## src/rtl/uart_pkg.sv

```systemverilog
// Shared definitions for the serial subsystem autobaud path: FSM states,
// divider width and the sync-character framing constants.
package uart_pkg;

  typedef enum logic [2:0] {
    ST_IDLE,
    ST_WAIT_IDLE,
    ST_WAIT_FALL,
    ST_MEASURE,
    ST_DIVIDE
  } state_t;

  // Width of the divider numerator (CLKFREQ*8 plus rounding term).
  localparam int NUM_W = 40;

  // 'U' on an 8N1 line gives 0101010101: five falling edges over 8 bit times.
  localparam logic [7:0] SYNC_CHAR  = 8'h55;
  localparam int         EDGE_COUNT = 5;

endpackage

```

## src/rtl/seq_divider.sv

```systemverilog
// Generic iterative restoring divider: one quotient bit per clock, NUM_W
// clocks per division. start loads a new operand pair while idle, flush
// cancels a division in flight, done pulses once with quo valid.
module seq_divider #(
  parameter int NUM_W = 40,
  parameter int DEN_W = 24
) (
  input  logic             clk,
  input  logic             rst_n,
  input  logic             start,
  input  logic             flush,
  input  logic [NUM_W-1:0] num,
  input  logic [DEN_W-1:0] den,
  output logic             busy,
  output logic             done,
  output logic [NUM_W-1:0] quo
);

  localparam int CW = $clog2(NUM_W + 1);

  logic [NUM_W-1:0] quo_q, quo_d;
  logic [DEN_W-1:0] rem_q, rem_d;
  logic [DEN_W-1:0] den_q, den_d;
  logic [CW-1:0]    cnt_q, cnt_d;
  logic             busy_q, busy_d;
  logic             done_q, done_d;
  logic [DEN_W:0]   trial;
  logic [DEN_W:0]   diff;

  // Shift the next numerator bit into the partial remainder; a clear top
  // bit of the difference means the divisor fits.
  assign trial = {rem_q, quo_q[NUM_W-1]};
  assign diff  = trial - {1'b0, den_q};

  // Load, iterate and finish: the numerator register doubles as the quotient.
  always_comb begin
    quo_d  = quo_q;
    rem_d  = rem_q;
    den_d  = den_q;
    cnt_d  = cnt_q;
    busy_d = busy_q;
    done_d = 1'b0;
    if (flush) begin
      busy_d = 1'b0;
    end else if (busy_q) begin
      if (!diff[DEN_W]) begin
        rem_d = diff[DEN_W-1:0];
        quo_d = {quo_q[NUM_W-2:0], 1'b1};
      end else begin
        rem_d = trial[DEN_W-1:0];
        quo_d = {quo_q[NUM_W-2:0], 1'b0};
      end
      cnt_d = cnt_q - 1'b1;
      if (cnt_q == CW'(1)) begin
        busy_d = 1'b0;
        done_d = 1'b1;
      end
    end else if (start) begin
      quo_d  = num;
      rem_d  = '0;
      den_d  = den;
      cnt_d  = CW'(NUM_W);
      busy_d = 1'b1;
    end
  end

  // Divider state registers.
  always_ff @(posedge clk or negedge rst_n) begin
    if (!rst_n) begin
      quo_q  <= '0;
      rem_q  <= '0;
      den_q  <= '0;
      cnt_q  <= '0;
      busy_q <= 1'b0;
      done_q <= 1'b0;
    end else begin
      quo_q  <= quo_d;
      rem_q  <= rem_d;
      den_q  <= den_d;
      cnt_q  <= cnt_d;
      busy_q <= busy_d;
      done_q <= done_d;
    end
  end

  assign busy = busy_q;
  assign done = done_q;
  assign quo  = quo_q;

endmodule

```

## src/rtl/uart_autobaud.sv

```systemverilog
// Autobaud detector: times the five falling edges of a 'U' sync character
// and divides to get baud = CLKFREQ*8/span, plus rounded clocks per bit.
// Optional macro UART_AUTOBAUD_CHECK_EN adds an interval-consistency check
// that rejects characters other than 'U' and noisy lines.
module uart_autobaud #(
  parameter int CLKFREQ  = 1000000,
  parameter int CNT_W    = 24,
  parameter int IDLE_CYC = 16
) (
  input  logic             clk,
  input  logic             resetq,
  input  logic             rx,
  input  logic             start,
  input  logic             abort,
  output logic             busy,
  output logic             done,
  output logic             err,
  output logic [31:0]      baud,
  output logic [CNT_W-1:0] bit_cycles
);

  import uart_pkg::*;

  localparam int               IDLE_W   = $clog2(IDLE_CYC + 1);
  localparam logic [NUM_W-1:0] BASE_NUM = NUM_W'(64'(CLKFREQ) * 64'd8);
  localparam logic [CNT_W-1:0] SPAN_MAX = '1;
  localparam logic [CNT_W-1:0] SPAN_MIN = CNT_W'(16);

  state_t           state_q, state_d;
  logic             rx_meta_q, rx_meta_d;
  logic             rx_sync_q, rx_sync_d;
  logic             rx_prev_q, rx_prev_d;
  logic [IDLE_W-1:0] idle_cnt_q, idle_cnt_d;
  logic [CNT_W-1:0] span_q, span_d;
  logic [CNT_W-1:0] int_q, int_d;
  logic [CNT_W-1:0] span_cap_q, span_cap_d;
  logic [2:0]       edge_idx_q, edge_idx_d;
  logic [31:0]      baud_q, baud_d;
  logic [CNT_W-1:0] bitc_q, bitc_d;
  logic             done_q, done_d;
  logic             err_q, err_d;

  logic             fall;
  logic [CNT_W-1:0] span_inc;
  logic [CNT_W-1:0] int_inc;
  logic             span_ovf;
  logic             last_edge;
  logic             too_fast;
  logic             interval_bad;
  logic             div_start;
  logic             div_busy;
  logic             div_done;
  logic [NUM_W-1:0] div_num;
  logic [NUM_W-1:0] div_quo;
  logic             quo_ovf;

  assign fall      = rx_prev_q & ~rx_sync_q;
  assign span_inc  = span_q + 1'b1;
  assign int_inc   = int_q + 1'b1;
  assign span_ovf  = (state_q == ST_MEASURE) && (span_inc == SPAN_MAX);
  assign last_edge = (edge_idx_q == 3'(EDGE_COUNT - 1));
  assign too_fast  = (span_inc < SPAN_MIN);
  assign div_num   = BASE_NUM + NUM_W'(span_inc >> 1);
  assign quo_ovf   = |div_quo[NUM_W-1:32];

`ifdef UART_AUTOBAUD_CHECK_EN
  logic [CNT_W-1:0] i0_q, i0_d;
  logic [CNT_W-1:0] int_diff;

  // Each interval after the first must stay within a quarter of the first.
  assign int_diff     = (int_inc >= i0_q) ? (int_inc - i0_q) : (i0_q - int_inc);
  assign interval_bad = fall && (state_q == ST_MEASURE) && (edge_idx_q >= 3'd2) &&
                        (int_diff > (i0_q >> 2));

  // Reference interval register, captured at the second falling edge.
  always_ff @(posedge clk or negedge resetq) begin
    if (!resetq) i0_q <= '0;
    else         i0_q <= i0_d;
  end
`else
  assign interval_bad = 1'b0;
`endif

  seq_divider #(
    .NUM_W(NUM_W),
    .DEN_W(CNT_W)
  ) u_div (
    .clk  (clk),
    .rst_n(resetq),
    .start(div_start),
    .flush(abort),
    .num  (div_num),
    .den  (span_inc),
    .busy (div_busy),
    .done (div_done),
    .quo  (div_quo)
  );

  // Two-flop synchronizer followed by the edge-detect register.
  always_comb begin
    rx_meta_d = rx;
    rx_sync_d = rx_meta_q;
    rx_prev_d = rx_sync_q;
  end

  // FSM state register.
  always_ff @(posedge clk or negedge resetq) begin
    if (!resetq) state_q <= ST_IDLE;
    else         state_q <= state_d;
  end

  // Next-state logic; abort from any active state overrides everything.
  always_comb begin
    state_d = state_q;
    unique case (state_q)
      ST_IDLE:      if (start && !abort) state_d = ST_WAIT_IDLE;
      ST_WAIT_IDLE: if (rx_sync_q && (idle_cnt_q == IDLE_W'(IDLE_CYC - 1))) state_d = ST_WAIT_FALL;
      ST_WAIT_FALL: if (fall) state_d = ST_MEASURE;
      ST_MEASURE: begin
        if (span_ovf || interval_bad) state_d = ST_IDLE;
        else if (fall && last_edge)   state_d = too_fast ? ST_IDLE : ST_DIVIDE;
      end
      ST_DIVIDE:    if (div_done || !div_busy) state_d = ST_IDLE;
      default:      state_d = ST_IDLE;
    endcase
    if (abort && (state_q != ST_IDLE)) state_d = ST_IDLE;
  end

  // Counters, capture, divider launch and result/pulse generation per state.
  always_comb begin
    idle_cnt_d = idle_cnt_q;
    span_d     = span_q;
    int_d      = int_q;
    edge_idx_d = edge_idx_q;
    span_cap_d = span_cap_q;
    baud_d     = baud_q;
    bitc_d     = bitc_q;
    done_d     = 1'b0;
    err_d      = 1'b0;
    div_start  = 1'b0;
`ifdef UART_AUTOBAUD_CHECK_EN
    i0_d       = i0_q;
`endif
    unique case (state_q)
      ST_IDLE:      idle_cnt_d = '0;
      ST_WAIT_IDLE: idle_cnt_d = rx_sync_q ? (idle_cnt_q + 1'b1) : '0;
      ST_WAIT_FALL: begin
        if (fall) begin
          span_d     = '0;
          int_d      = '0;
          edge_idx_d = 3'd1;
        end
      end
      ST_MEASURE: begin
        span_d = span_inc;
        int_d  = int_inc;
        if (span_ovf) begin
          err_d = 1'b1;
        end else if (fall) begin
          int_d      = '0;
          edge_idx_d = edge_idx_q + 3'd1;
`ifdef UART_AUTOBAUD_CHECK_EN
          if (edge_idx_q == 3'd1) i0_d = int_inc;
`endif
          if (interval_bad) begin
            err_d = 1'b1;
          end else if (last_edge) begin
            span_cap_d = span_inc;
            if (too_fast) err_d = 1'b1;
            else          div_start = 1'b1;
          end
        end
      end
      ST_DIVIDE: begin
        if (div_done) begin
          if (quo_ovf) begin
            err_d = 1'b1;
          end else begin
            done_d = 1'b1;
            baud_d = div_quo[31:0];
            bitc_d = CNT_W'(({1'b0, span_cap_q} + (CNT_W + 1)'(4)) >> 3);
          end
        end else if (!div_busy) begin
          err_d = 1'b1;
        end
      end
      default: ;
    endcase
    if (abort && (state_q != ST_IDLE)) begin
      done_d    = 1'b0;
      err_d     = 1'b0;
      div_start = 1'b0;
      baud_d    = baud_q;
      bitc_d    = bitc_q;
    end
  end

  // Datapath and output registers.
  always_ff @(posedge clk or negedge resetq) begin
    if (!resetq) begin
      rx_meta_q  <= 1'b0;
      rx_sync_q  <= 1'b0;
      rx_prev_q  <= 1'b0;
      idle_cnt_q <= '0;
      span_q     <= '0;
      int_q      <= '0;
      span_cap_q <= '0;
      edge_idx_q <= '0;
      baud_q     <= '0;
      bitc_q     <= '0;
      done_q     <= 1'b0;
      err_q      <= 1'b0;
    end else begin
      rx_meta_q  <= rx_meta_d;
      rx_sync_q  <= rx_sync_d;
      rx_prev_q  <= rx_prev_d;
      idle_cnt_q <= idle_cnt_d;
      span_q     <= span_d;
      int_q      <= int_d;
      span_cap_q <= span_cap_d;
      edge_idx_q <= edge_idx_d;
      baud_q     <= baud_d;
      bitc_q     <= bitc_d;
      done_q     <= done_d;
      err_q      <= err_d;
    end
  end

  assign busy       = (state_q != ST_IDLE);
  assign done       = done_q;
  assign err        = err_q;
  assign baud       = baud_q;
  assign bit_cycles = bitc_q;

endmodule

```

## config.mk

```make
export PLATFORM = ihp-sg13g2
export DESIGN_NAME = uart_autobaud
export DESIGN_NICKNAME = d
export VERILOG_FILES = /design/src/rtl/uart_pkg.sv /design/src/rtl/seq_divider.sv /design/src/rtl/uart_autobaud.sv
export SDC_FILE = /design/constraint.sdc
export NUM_CORES = 1
export LEC_CHECK = 0
export ABC_CLOCK_PERIOD_IN_PS = 6500
export BUFFER_PORTS_ARGS = -buffer_cell sg13g2_buf_2
export CAP_MARGIN = 10
export CELL_PAD_IN_SITES_DETAIL_PLACEMENT = 1
export CELL_PAD_IN_SITES_GLOBAL_PLACEMENT = 1
export CORE_UTILIZATION = 54
export CTS_BUF_LIST = sg13g2_buf_4
export CTS_CLUSTER_SIZE = 7
export DETAILED_ROUTE_END_ITERATION = 10
export PLACE_DENSITY = 0.95
export REMOVE_ABC_BUFFERS = 1
export SETUP_SLACK_MARGIN = 0.15
export SYNTH_ARGS = -nofsm -noshare
export SYNTH_HDL_FRONTEND = slang
export SYNTH_SLANG_ARGS = --single-unit
```

## constraint.sdc

```tcl
create_clock -name clk -period 6.5 [get_ports clk]
set_input_delay 0 -clock clk [delete_from_list [all_inputs] [get_ports clk]]
set_output_delay 0 -clock clk [all_outputs]
set_load 0.02 [all_outputs]
```

# [Word level (Yosys, flattened, before mapping)]
# Cells that the tools add are included.
[word_totals] ramBits=0 word_cells=121 latch_bits=0 rom_bits=0 reg_bits=214 mem_count=0
[op_classes] eq_ne=16 n_bitwise=7 add_sub_neg=7 n_lt_le_gt_ge=1 muxes=51 shift=0 div_mod_pow=0 n_reduce_logical=21 mul=0
[op_table] operator="$mux W24" n=4
[op_table] operator="$mux W40" n=2
[op_table] operator="$pmux W24 S2" n=1
[op_table] operator="$mux W3" n=11
[op_table] operator="$mux W1" n=26
[op_table] operator="$add A24 B3 Y25 const B" n=1
[op_table] operator="$sub A25 B24 Y25" n=1
[op_table] operator="$add A23 B23 Y24 const A" n=1
[op_table] operator="$add A24 B1 Y24 const B" n=1
[op_table] operator="$eq A24 B24 Y1 const B" n=1
[op_table] operator="$lt A24 B5 Y1 const B" n=1
[op_table] operator="$pmux W3 S5" n=1
[op_table] operator="$mux W6" n=2
[op_table] operator="$ne A3 B3 Y1 const B" n=4
[op_table] operator="$reduce_and A4 Y1" n=3
[op_table] operator="$pmux W5 S2" n=1
[op_table] operator="$reduce_or A8 Y1" n=1
[op_table] operator="$eq A3 B2 Y1 const B" n=2
[op_table] operator="$eq A3 B3 Y1 const B" n=2
[op_table] operator="$eq A6 B1 Y1 const B" n=1
[op_table] operator="$ne A2 B2 Y1 const B" n=3
[op_table] operator="$not A1 Y1" n=6
[op_table] operator="$pmux W3 S2" n=1
[op_table] operator="$reduce_bool A2 Y1" n=3
[op_table] operator="17 further kinds" n=23

# [Depth between registers and ports, before layout]
# Gate-level depths: netlist (run 1).
[logic_depth] depth_word=11 mapped_depth=19 ltp_nobuf=12

# [Cells and area by module]
# From an unflattened synthesis (run 1), not the netlist that was laid out.
[hier_totals] cells_unflattened=1287 area_unflattened_um2=21444.1
[modules_own_cells] module="uart_autobaud" area_per_inst_um2=11111.0 cells_each=622 seq_area_each_um2=5682.7 n_inst=1
[modules_own_cells] module="seq_divider" area_per_inst_um2=10333.1 cells_each=665 seq_area_each_um2=4702.9 n_inst=1

# [Worst setup path after synthesis (run 1)]
# Ideal clock, no wire load.
[synth_timing] kind="register -> register" from="register span_q[2]" to="register u_div.cnt_q[3]" synth_period_minus_slack_ns=2.239 setup_ns=0.121 slack_ns=4.261 arrival_time_ns=2.118 path_stages_with_launch=20 path_cell_list="dfrbpq_1 > buf_8 > nand4_1 > buf_2 > or4_1 > buf_4 > nor3_2 > buf_2 > xnor2_1 > or4_1 > buf_2 > nand3_1 > buf_4 > nor3_2 > nor2_1 > buf_4 > or4_1 > buf_2 > and2_1 > or3_1"
[synth_between] elab_chain_len=10
[synth_rtl] item="start: declaration" line_no="uart_autobaud.sv:34" source="logic [CNT_W-1:0] span_q, span_d;"
[synth_rtl] item="start signal: assignment" line_no="uart_autobaud.sv:218" source="span_q <= span_d;"
[synth_rtl] item="$add A24 B1 Y24 (*)" line_no="uart_autobaud.sv:58" source="assign span_inc = span_q + 1'b1;"
[synth_rtl] item="$lt A24 B5 Y1" line_no="uart_autobaud.sv:62" source="assign too_fast = (span_inc < SPAN_MIN);"
[synth_rtl] item="$mux W1" line_no="uart_autobaud.sv:169" source="if (too_fast) err_d = 1'b1;"
[synth_rtl] item="$mux W1" line_no="uart_autobaud.sv:167" source="end else if (last_edge) begin"
[synth_rtl] item="$mux W1" line_no="uart_autobaud.sv:159" source="end else if (fall) begin"
[synth_rtl] item="$mux W1 (*)" line_no="uart_autobaud.sv:157" source="if (span_ovf) begin"
[synth_rtl] item="$mux W1 (*)" line_no="uart_autobaud.sv:144" source="unique case (state_q)"
[synth_rtl] item="$mux W1 (*)" line_no="uart_autobaud.sv:189" source="if (abort && (state_q != ST_IDLE)) begin"
[synth_rtl] item="$reduce_bool A2 Y1 (no line) (*)"
[synth_rtl] item="$reduce_and A2 Y1 (no line) (*)"
[synth_rtl] item="end signal: assignment" line_no="seq_divider.sv:80" source="cnt_q <= cnt_d;"
[synth_rtl] item="end: declaration" line_no="seq_divider.sv:24" source="logic [CW-1:0] cnt_q, cnt_d;"
# Mark *: on every way between the ends. The rest lies on a longest branch, timed or not.
# A chain may end at the register's enable or synchronous reset.

# [Worst setup path after layout (run 1)]
[layout_timing] from="register span_q[1]" to="register u_div.quo_q[4], in the netlist u_div.quo[4]"
[layout_between] elab_chain_len=10
[layout_rtl] item="$add A24 B1 Y24 (*)" line_no="uart_autobaud.sv:58"
[layout_rtl] item="$lt A24 B5 Y1" line_no="uart_autobaud.sv:62"
[layout_rtl] item="$mux W1" line_no="uart_autobaud.sv:169"
[layout_rtl] item="$mux W1" line_no="uart_autobaud.sv:167"
[layout_rtl] item="$mux W1" line_no="uart_autobaud.sv:159"
[layout_rtl] item="$mux W1" line_no="uart_autobaud.sv:157"
[layout_rtl] item="$mux W1" line_no="uart_autobaud.sv:144"
[layout_rtl] item="$mux W1" line_no="uart_autobaud.sv:189"
[layout_rtl] item="$reduce_bool A2 Y1 (no line)"
[layout_rtl] item="$reduce_and A2 Y1 (no line)"
[layout_rtl] item="end signal: assignment" line_no="seq_divider.sv:77" source="quo_q <= quo_d;"
[layout_rtl] item="end: declaration" line_no="seq_divider.sv:21" source="logic [NUM_W-1:0] quo_q, quo_d;"
# Mark *: on every way between the ends. The rest lies on a longest branch, timed or not. The select of a mux whose other input is x is not followed.

==> reports/summary.txt, run 1 <==
Outcome - completed
Pre-CTS setup slack - 3.04 ns
Tmin final - 3.67 ns
Reg2Reg Setup Slack - 2.83 ns
Synth top area share - 50.4%
GRT Util Overall - 11.5%
Hold path cells - 2
Tapcell Cnt - 0
Leak pwr - 923 nW
Fin Setup TNS - 0 ns
Setup CP Type - flip-flop to flip-flop
RR Startpoint - span_q[1]$_DFFE_PN0P_
IO Pins - 64
Critical Path, Cell by Cell - nand4_1, or4_1, nor2_2, xnor2_1, or4_1, nand3_1, nor3_2, nor2_1, buf_1, buf_1, buf_1, buf_1, buf_1, o21ai_1
Net count reported at finish - 1407
Highest-delay cell along the critical path - or4_1
Clock Latency Late Sink - 0.38 ns
Post-DRT Antenna Nets - 0
Vias per inst - 7.00
Worst setup SP type - flip-flop
Area of the multi-input gates - 8940 µm²
Starting Density - 54.8%
Final Hold Vio Count - 0
Largest net degree at the start of global routing - 9
IO Port Bufs - 61
Clock net sink count - 212
Initial DRC Count - 733
Core area - 37600 µm²
Antenna violations before repair - 0
Hold_sp - rx
Global-route wire length before repair - 71900 µm
Most instantiated cells after synthesis - dfrbpq_1 (212), nand2_1 (195), o21ai_1 (172)
Fillers - 2516
Max-fanout violation count - 0
CP arrival - 3.90 ns
Worst VDD drop - 0.00160 V
Pwr dens - 121 nW/µm²
P_sw - 0.499 mW
Final WS setup - 2.83 ns
Most frequent CP cell - buf_1
Clock share of power - 23.4%
Ys Warns - 1
Setup Viol. Count Final - 0
Final HPWL DP - 31700 µm
Headroom to the max-slew limit - 83.4%
Die area - 53000 µm²
Syn_area_per_cell - 16.0 µm²
FMAX - 272 MHz
Final period util - 56.5%
Synth area leaders - dfrbpq_1 (50%), o21ai_1 (7.6%), nand2_1 (6.9%), xnor2_1 (3.9%), xor2_1 (3.2%)
Post-synthesis sequential area ratio - 50.4%
P&R area growth vs syn - 6.44%
Vias - 9955
Sw frac - 18.8%
RSZ-0062 raised after global routing - false
Logic pwr share - 7.1%
Most frequent cell after synthesis - dfrbpq_1
Ys flop type - dfrbpq_1
Max-slew violation count - 0
Worst Setup End Kind - flip-flop
CTS tree - done
Synth area leader - dfrbpq_1
# DRC - 0
Post-CTS sizing - 0
Int Pwr - 2.16 mW
FP Rows - 51
Storage element area - 10400 µm²
Worst-margin pin slew - 0.416 ns
Total grt overflow - 0
GPL Wtd Cong - 0.483
Synthesized instance count - 1290
Max cap viols - 0
Fraction of layout cells with a size suffix above 1 - 8.72%
Finished Cell Area - 21900 µm²
Sequential share of power - 69.4%
Clock buffer count from CTS - 45
Drt wl/cell - 32.3 µm
# H-tree levels - 3
Total iterations of the first detailed-routing run - 4
Worst Path Required - 6.73 ns
ANT cells - 0
CTS Root Cell - buf_4
Distinct cells, synth - 32
Vias in the first global route - 10000
Worst R2R Path Depth - 14
Chip height - 230 µm
Die width - 230 µm
Min-Delay Path Class - input port to flip-flop
Crit path largest cell delay - 0.39 ns
Hold path endpoint - rx_meta_q$_DFF_PN0_
Worst reg2reg path endpoint - u_div.quo[4]$_DFFE_PN0P_
CP Max Fanout - 8
Final wirelength - 45900 µm
Clk slew on worst S/H paths - 0.05 ns
CTS max path bufs - 3
Post-Syn Area - 20600 µm²
Clock skew - 0.0234 ns
Placed inst area - 21000 µm²
Synthesized flop and latch total - 212
[cell type report]
| type | instances | share of cell area (%) |
|---|---|---|
| multi-input cells | 901 | 40.8 |
| flip-flops and latches | 212 | 47.4 |
| tie cells | 2 | 0.0662 |
| clock buffers | 49 | 3.24 |
| clock inverters | 18 | 0.521 |
| inverters | 70 | 1.74 |
| repair buffers | 170 | 6.30 |
[power by group through the flow]
stage,Sequential [mW],Clock (mW),Combinational [mW]
4_1_cts,1.84,0.616,0.187
2_1_floorplan,1.87,0,0.0925
6_report,1.84,0.622,0.190
3_5_place_dp,1.87,0,0.181
5_1_grt,1.85,0.673,0.209
3_3_place_gp,1.86,0,0.172
[per-layer routing]
layer	track usage (%)	routed length, µm
Metal5	0	0
Metal4	0.306	2230
Metal3	15.8	18100
Metal2	31.4	25600
[registers in the layout (all words and copies together) (netlist names)]
register,count
rx_prev_d,1
rx_prev_q,1
span_cap_q,22
edge_idx_q,3
u_div.rem_q,24
u_div.quo,40
state_q,3
span_q,24
err,1
baud,32
u_div.done,1
u_div.busy,1
done,1
bit_cycles,22
u_div.den_q,24
u_div.cnt_q,6
idle_cnt_q,5
rx_meta_q,1
[worst max-delay path by stage]
stage | cells after the start | slack [ns] | from | endpoint
finish | 14 | 2.83 | span_q[1]$_DFFE_PN0P_ | u_div.quo[4]$_DFFE_PN0P_
global route | 14 | 2.52 | span_q[1]$_DFFE_PN0P_ | u_div.quo[4]$_DFFE_PN0P_
CTS | 14 | 2.91 | span_q[1]$_DFFE_PN0P_ | u_div.quo[4]$_DFFE_PN0P_
detailed placement | 14 | 3.04 | span_q[1]$_DFFE_PN0P_ | u_div.quo[4]$_DFFE_PN0P_
global placement | 15 | 3.36 | span_q[1]$_DFFE_PN0P_ | u_div.quo[5]$_DFFE_PN0P_
floorplan | 11 | 2.29 | state_q[0]$_DFFE_PN0P_ | u_div.cnt_q[3]$_DFFE_PN0P_
[timing repair]
item                                   CTS  global route
endpoints found under the hold margin    6             0
setup buffers                            0             0
setup endpoints to repair                0             0
hold buffers                             4             0
[metrics by stage]
stage          hold WS [ns]  std cells  util (%)  power, mW
2_1_floorplan        0.0322       1185         -       1.96
3_3_place_gp         0.0918       1351      56.0       2.04
3_5_place_dp         0.0954       1351      56.0       2.05
4_1_cts              0.0659       1422      58.4       2.65
5_1_grt              0.0462       1422      58.4       2.73
6_report             0.0826       1422      58.4       2.66
[kinds of logic (layout without fill, tap and decap cells)]
group | count (synthesis) | count (layout) | synth area share (%)
flops | 212 | 212 | 50.4
xor+xnor | 100 | 100 | 7.05
other cells | 1 | 2 | 0.0352
buf+inv | 176 | 307 | 6.16
compound gates | 294 | 294 | 13.8
mux | 34 | 34 | 2.99
simple gates | 473 | 473 | 19.5
[placed cells by master, fill, tap and decap left out, types with 45 or more instances in the layout]
| cell | instances |
|---|---|
| nand2_1 | 195 |
| buf_2 | 61 |
| xnor2_1 | 55 |
| a21oi_1 | 69 |
| xor2_1 | 45 |
| inv_1 | 79 |
| buf_4 | 49 |
| nor2_1 | 81 |
| dfrbpq_1 | 212 |
| buf_1 | 105 |
| o21ai_1 | 172 |
[critical path: cells and delay by family (launching register included)]
| family | cells | cell delay [ns] |
|---|---|---|
| simple gates | 7 | 1.94 |
| buf+inv | 5 | 0.89 |
| compound gates | 1 | 0.17 |
| xor+xnor | 1 | 0.23 |
| flops | 1 | 0.28 |
(Power assumes the default switching activity.)
==> inputs of run 2 (changes only) <==
Settings changed: ABC_CLOCK_PERIOD_IN_PS 6500 to 3600, CORE_UTILIZATION 54 to 50, PLACE_DENSITY 0.95 to 0.89.
Clock period 6.5 ns to 3.6 ns, I/O delays scaled along.
==> run 2 against run 1 <==
  * Register-to-register slack worse by 2.2 ns
  * Utilization down 4.3 points
  * Via count down 7.0%
  * Clock power up 80%
  * Global-route usage down 2.1 points
  * Sequential power up 81%
  * Critical path depth down 1
  * Total power up 80%
  * Largest power group unchanged
  * Flip-flop and latch count unchanged
  * Hold slack better by 0.021 ns
  * Final cell count up 0.28%
  * First-iteration DRC count down 24%
==> reports/summary.txt, run 2 (synthesis gave the netlist of run 1 again) <==
Outcome - completed
Hold path cells - 2 (unchanged)
Metal4 routed WL - 1060 µm (-53%)
Delay-heaviest family, CP - simple AND/OR/NAND/NOR gates
Setup Viol. Count Final - 0 (unchanged)
WP buf/inv - 1 (-4)
Pwr dens - 218 nW/µm² (+80%)
Initial DRC Count - 558 (-24%)
Worst setup SP type - flip-flop
Vias in the first global route - 9571 (-4.5%)
# H-tree levels - 3 (unchanged)
Worst Path Required - 3.85 ns (-2.88 ns)
Die area - 56600 µm² (+6.8%)
Worst-margin pin slew - 0.474 ns (+0.0582 ns)
Final Hold Vio Count - 0 (unchanged)
Worst Setup End Kind - flip-flop
Worst reg2reg path endpoint - u_div.cnt_q[5]$_DFFE_PN0P_
ANT cells - 0 (unchanged)
Worst VDD drop - 0.00332 V (+110%)
CTS tree - done
Layout Cells excl Fill - 1426 (+0.28%)
Metal3 routed WL - 16700 µm (-7.7%)
Max cap viols - 0 (unchanged)
Hold path endpoint - rx_meta_q$_DFF_PN0_
Postcts setup bufs - 0 (unchanged)
Fillers - 2755 (+9.5%)
Storage element area - 10400 µm² (unchanged)
Max reg flops - 40 (unchanged)
Logic pwr share - 7.1% (about the same)
Clk slew on worst S/H paths - 0.04 ns (about the same)
GPL Wtd Cong - 0.480 (-0.81%)
RR Startpoint - span_q[1]$_DFFE_PN0P_
CTS Root Cell - buf_4
Placed Instances - 1353 (+0.15%)
Fraction of layout cells with a size suffix above 1 - 8.70% (-0.024 points)
FMAX - 334 MHz (+23%)
FP Rows - 53 (+3.9%)
CTS Hold Bufs - 4 (unchanged)
P_sw - 0.890 mW (+78%)
Hold slack final - 0.104 ns (+0.0211 ns)
Tmin final - 2.99 ns (-0.682 ns)
Die width - 238 µm (+3.3%)
Clock skew - 0.0223 ns (-0.00101 ns)
Final period util - 83.1% (+27 points)
Highest-delay cell along the critical path - or4_1
Hold_sp - rx
Min-Delay Path Class - input port to flip-flop
Area of the multi-input gates - 8940 µm² (unchanged)
Headroom to the max-slew limit - 81.1% (-2.3 points)
CP startpoint - span_q[1]$_DFFE_PN0P_
Metal2 wire length - 23000 µm (-10%)
Worst R2R Path Depth - 13 (-1)
Post-DRT Antenna Nets - 0 (unchanged)
Int Pwr - 3.90 mW (+81%)
CTS max path bufs - 3 (unchanged)
Global-route wire length before repair - 65100 µm (-9.5%)
Clock buffer count from CTS - 46 (+2.2%)
Most frequent cells in the layout - dfrbpq_1 (212), nand2_1 (195), o21ai_1 (172)
P&R area growth vs syn - 6.60%
Sw frac - 18.6% (-0.21 points)
GRT Util Overall - 9.38% (-2.1 points)
Max-slew violation count - 0 (unchanged)
Largest net degree at the start of global routing - 9 (unchanged)
Antenna violations before repair - 0 (unchanged)
Tapcell Cnt - 0 (unchanged)
Total iterations of the first detailed-routing run - 5 (+1)
Chip height - 238 µm (+3.3%)
Leak pwr - 1110 nW (+21%)
Core area - 40600 µm² (+8.0%)
Clock Latency Late Sink - 0.39 ns (about the same)
CP Max Fanout - 8 (unchanged)
IO Port Bufs - 61 (unchanged)
# DRC - 0 (unchanged)
Most common cell after layout, fill and taps aside - dfrbpq_1
Vias - 9256 (-7.0%)
Clock share of power - 23.3% (about the same)
Max-fanout violation count - 0 (unchanged)
Vias per inst - 6.49 (-7.3%)
Starting Density - 50.8% (-4.1 points)
Critical Path, Cell by Cell - nand4_1, or4_1, nor3_2, and3_1, mux2_1, a21oi_1, nor3_2, nor2_1, buf_1, nor2_2, nand2_1, xor2_1, nand2_1
Final wirelength - 40800 µm (-11%)
Final HPWL DP - 31000 µm (-2.1%)
CP arrival - 3.24 ns (-0.66 ns)
Setup CP Type - flip-flop to flip-flop
Reg2Reg Setup Slack - 0.61 ns (-2.22 ns)
Net count reported at finish - 1410 (+0.21%)
Sequential share of power - 69.5% (about the same)
Clock net sink count - 212 (unchanged)
Drt wl/cell - 28.6 µm (-11%)
IO Pins - 64 (unchanged)
Post-CTS sizing - 0 (unchanged)
RSZ-0062 raised after global routing - false
Total grt overflow - 0 (unchanged)
Crit path largest cell delay - 0.37 ns (-0.02 ns)
## run 2: cell types whose count changed in the layout (fill, tap and decap cells not counted), sizes merged
cell and change:
buf +2, inv +2
## run 2: worst register-to-register path, delay by kind of cell (launching register included)
family / cells / stage delay [ns]
simple gates: 9 / 1.79
buf+inv: 1 / 0.28
flops: 1 / 0.27
mux: 1 / 0.22
compound gates: 1 / 0.17
xor+xnor: 1 / 0.15
## run 2: worst max-delay path by stage
stage	end	slack [ns]	depth (start not counted)
after floorplan	u_div.cnt_q[3]$_DFFE_PN0P_	-0.61	11
after global placement	u_div.rem_q[17]$_DFFE_PN0P_	0.79	12
after detailed placement	u_div.rem_q[18]$_DFFE_PN0P_	0.65	12
after CTS	u_div.cnt_q[5]$_DFFE_PN0P_	0.65	13
after global routing	u_div.rem_q[12]$_DFFE_PN0P_	0.37	12
final	u_div.cnt_q[5]$_DFFE_PN0P_	0.61	13
## run 2: final cells by class
| type | count | area share (%) |
|---|---|---|
| inverters | 70 | 1.74 |
| clock inverters | 20 | 0.587 |
| flip-flops and latches | 212 | 47.3 |
| multi-input cells | 901 | 40.7 |
| tie cells | 2 | 0.0661 |
| repair buffers | 172 | 6.37 |
| clock buffers | 49 | 3.24 |
## run 2: through the flow
step / power [mW] / instance area, µm² / util, % / setup slack (ns) / setup TNS [ns]
after CTS: 4.79 / 22000 / 54.1 / 0.648 / 0
final: 4.79 / 22000 / 54.1 / 0.609 / 0
after detailed placement: 3.70 / 21100 / 51.9 / 0.654 / 0
after floorplan: 3.54 / 19700 / - / -0.610 / -24.08
after global placement: 3.68 / 21100 / 51.9 / 0.788 / 0
after global routing: 4.94 / 22000 / 54.1 / 0.369 / 0
## run 2: power by group through the flow
stage                     registers (mW)  clock network [mW]  logic (mW)
after global placement              3.37                   0       0.315
after detailed placement            3.37                   0       0.332
after global routing                3.34                1.22       0.381
final                               3.33                1.12       0.341
after floorplan                     3.37                   0       0.167
after CTS                           3.33                1.12       0.342
## run 2: routing by layer
| metal | GRT usage, % | part of all wire, % | vias to the layer above |
|---|---|---|---|
| Metal5 | 0 | 0.12 | - |
| Metal4 | 0.129 | 2.6 | 2 |
| Metal3 | 13.6 | 41 | 165 |
| Metal2 | 25.1 | 56 | 4331 |
| Metal1 | - | - | 4758 |
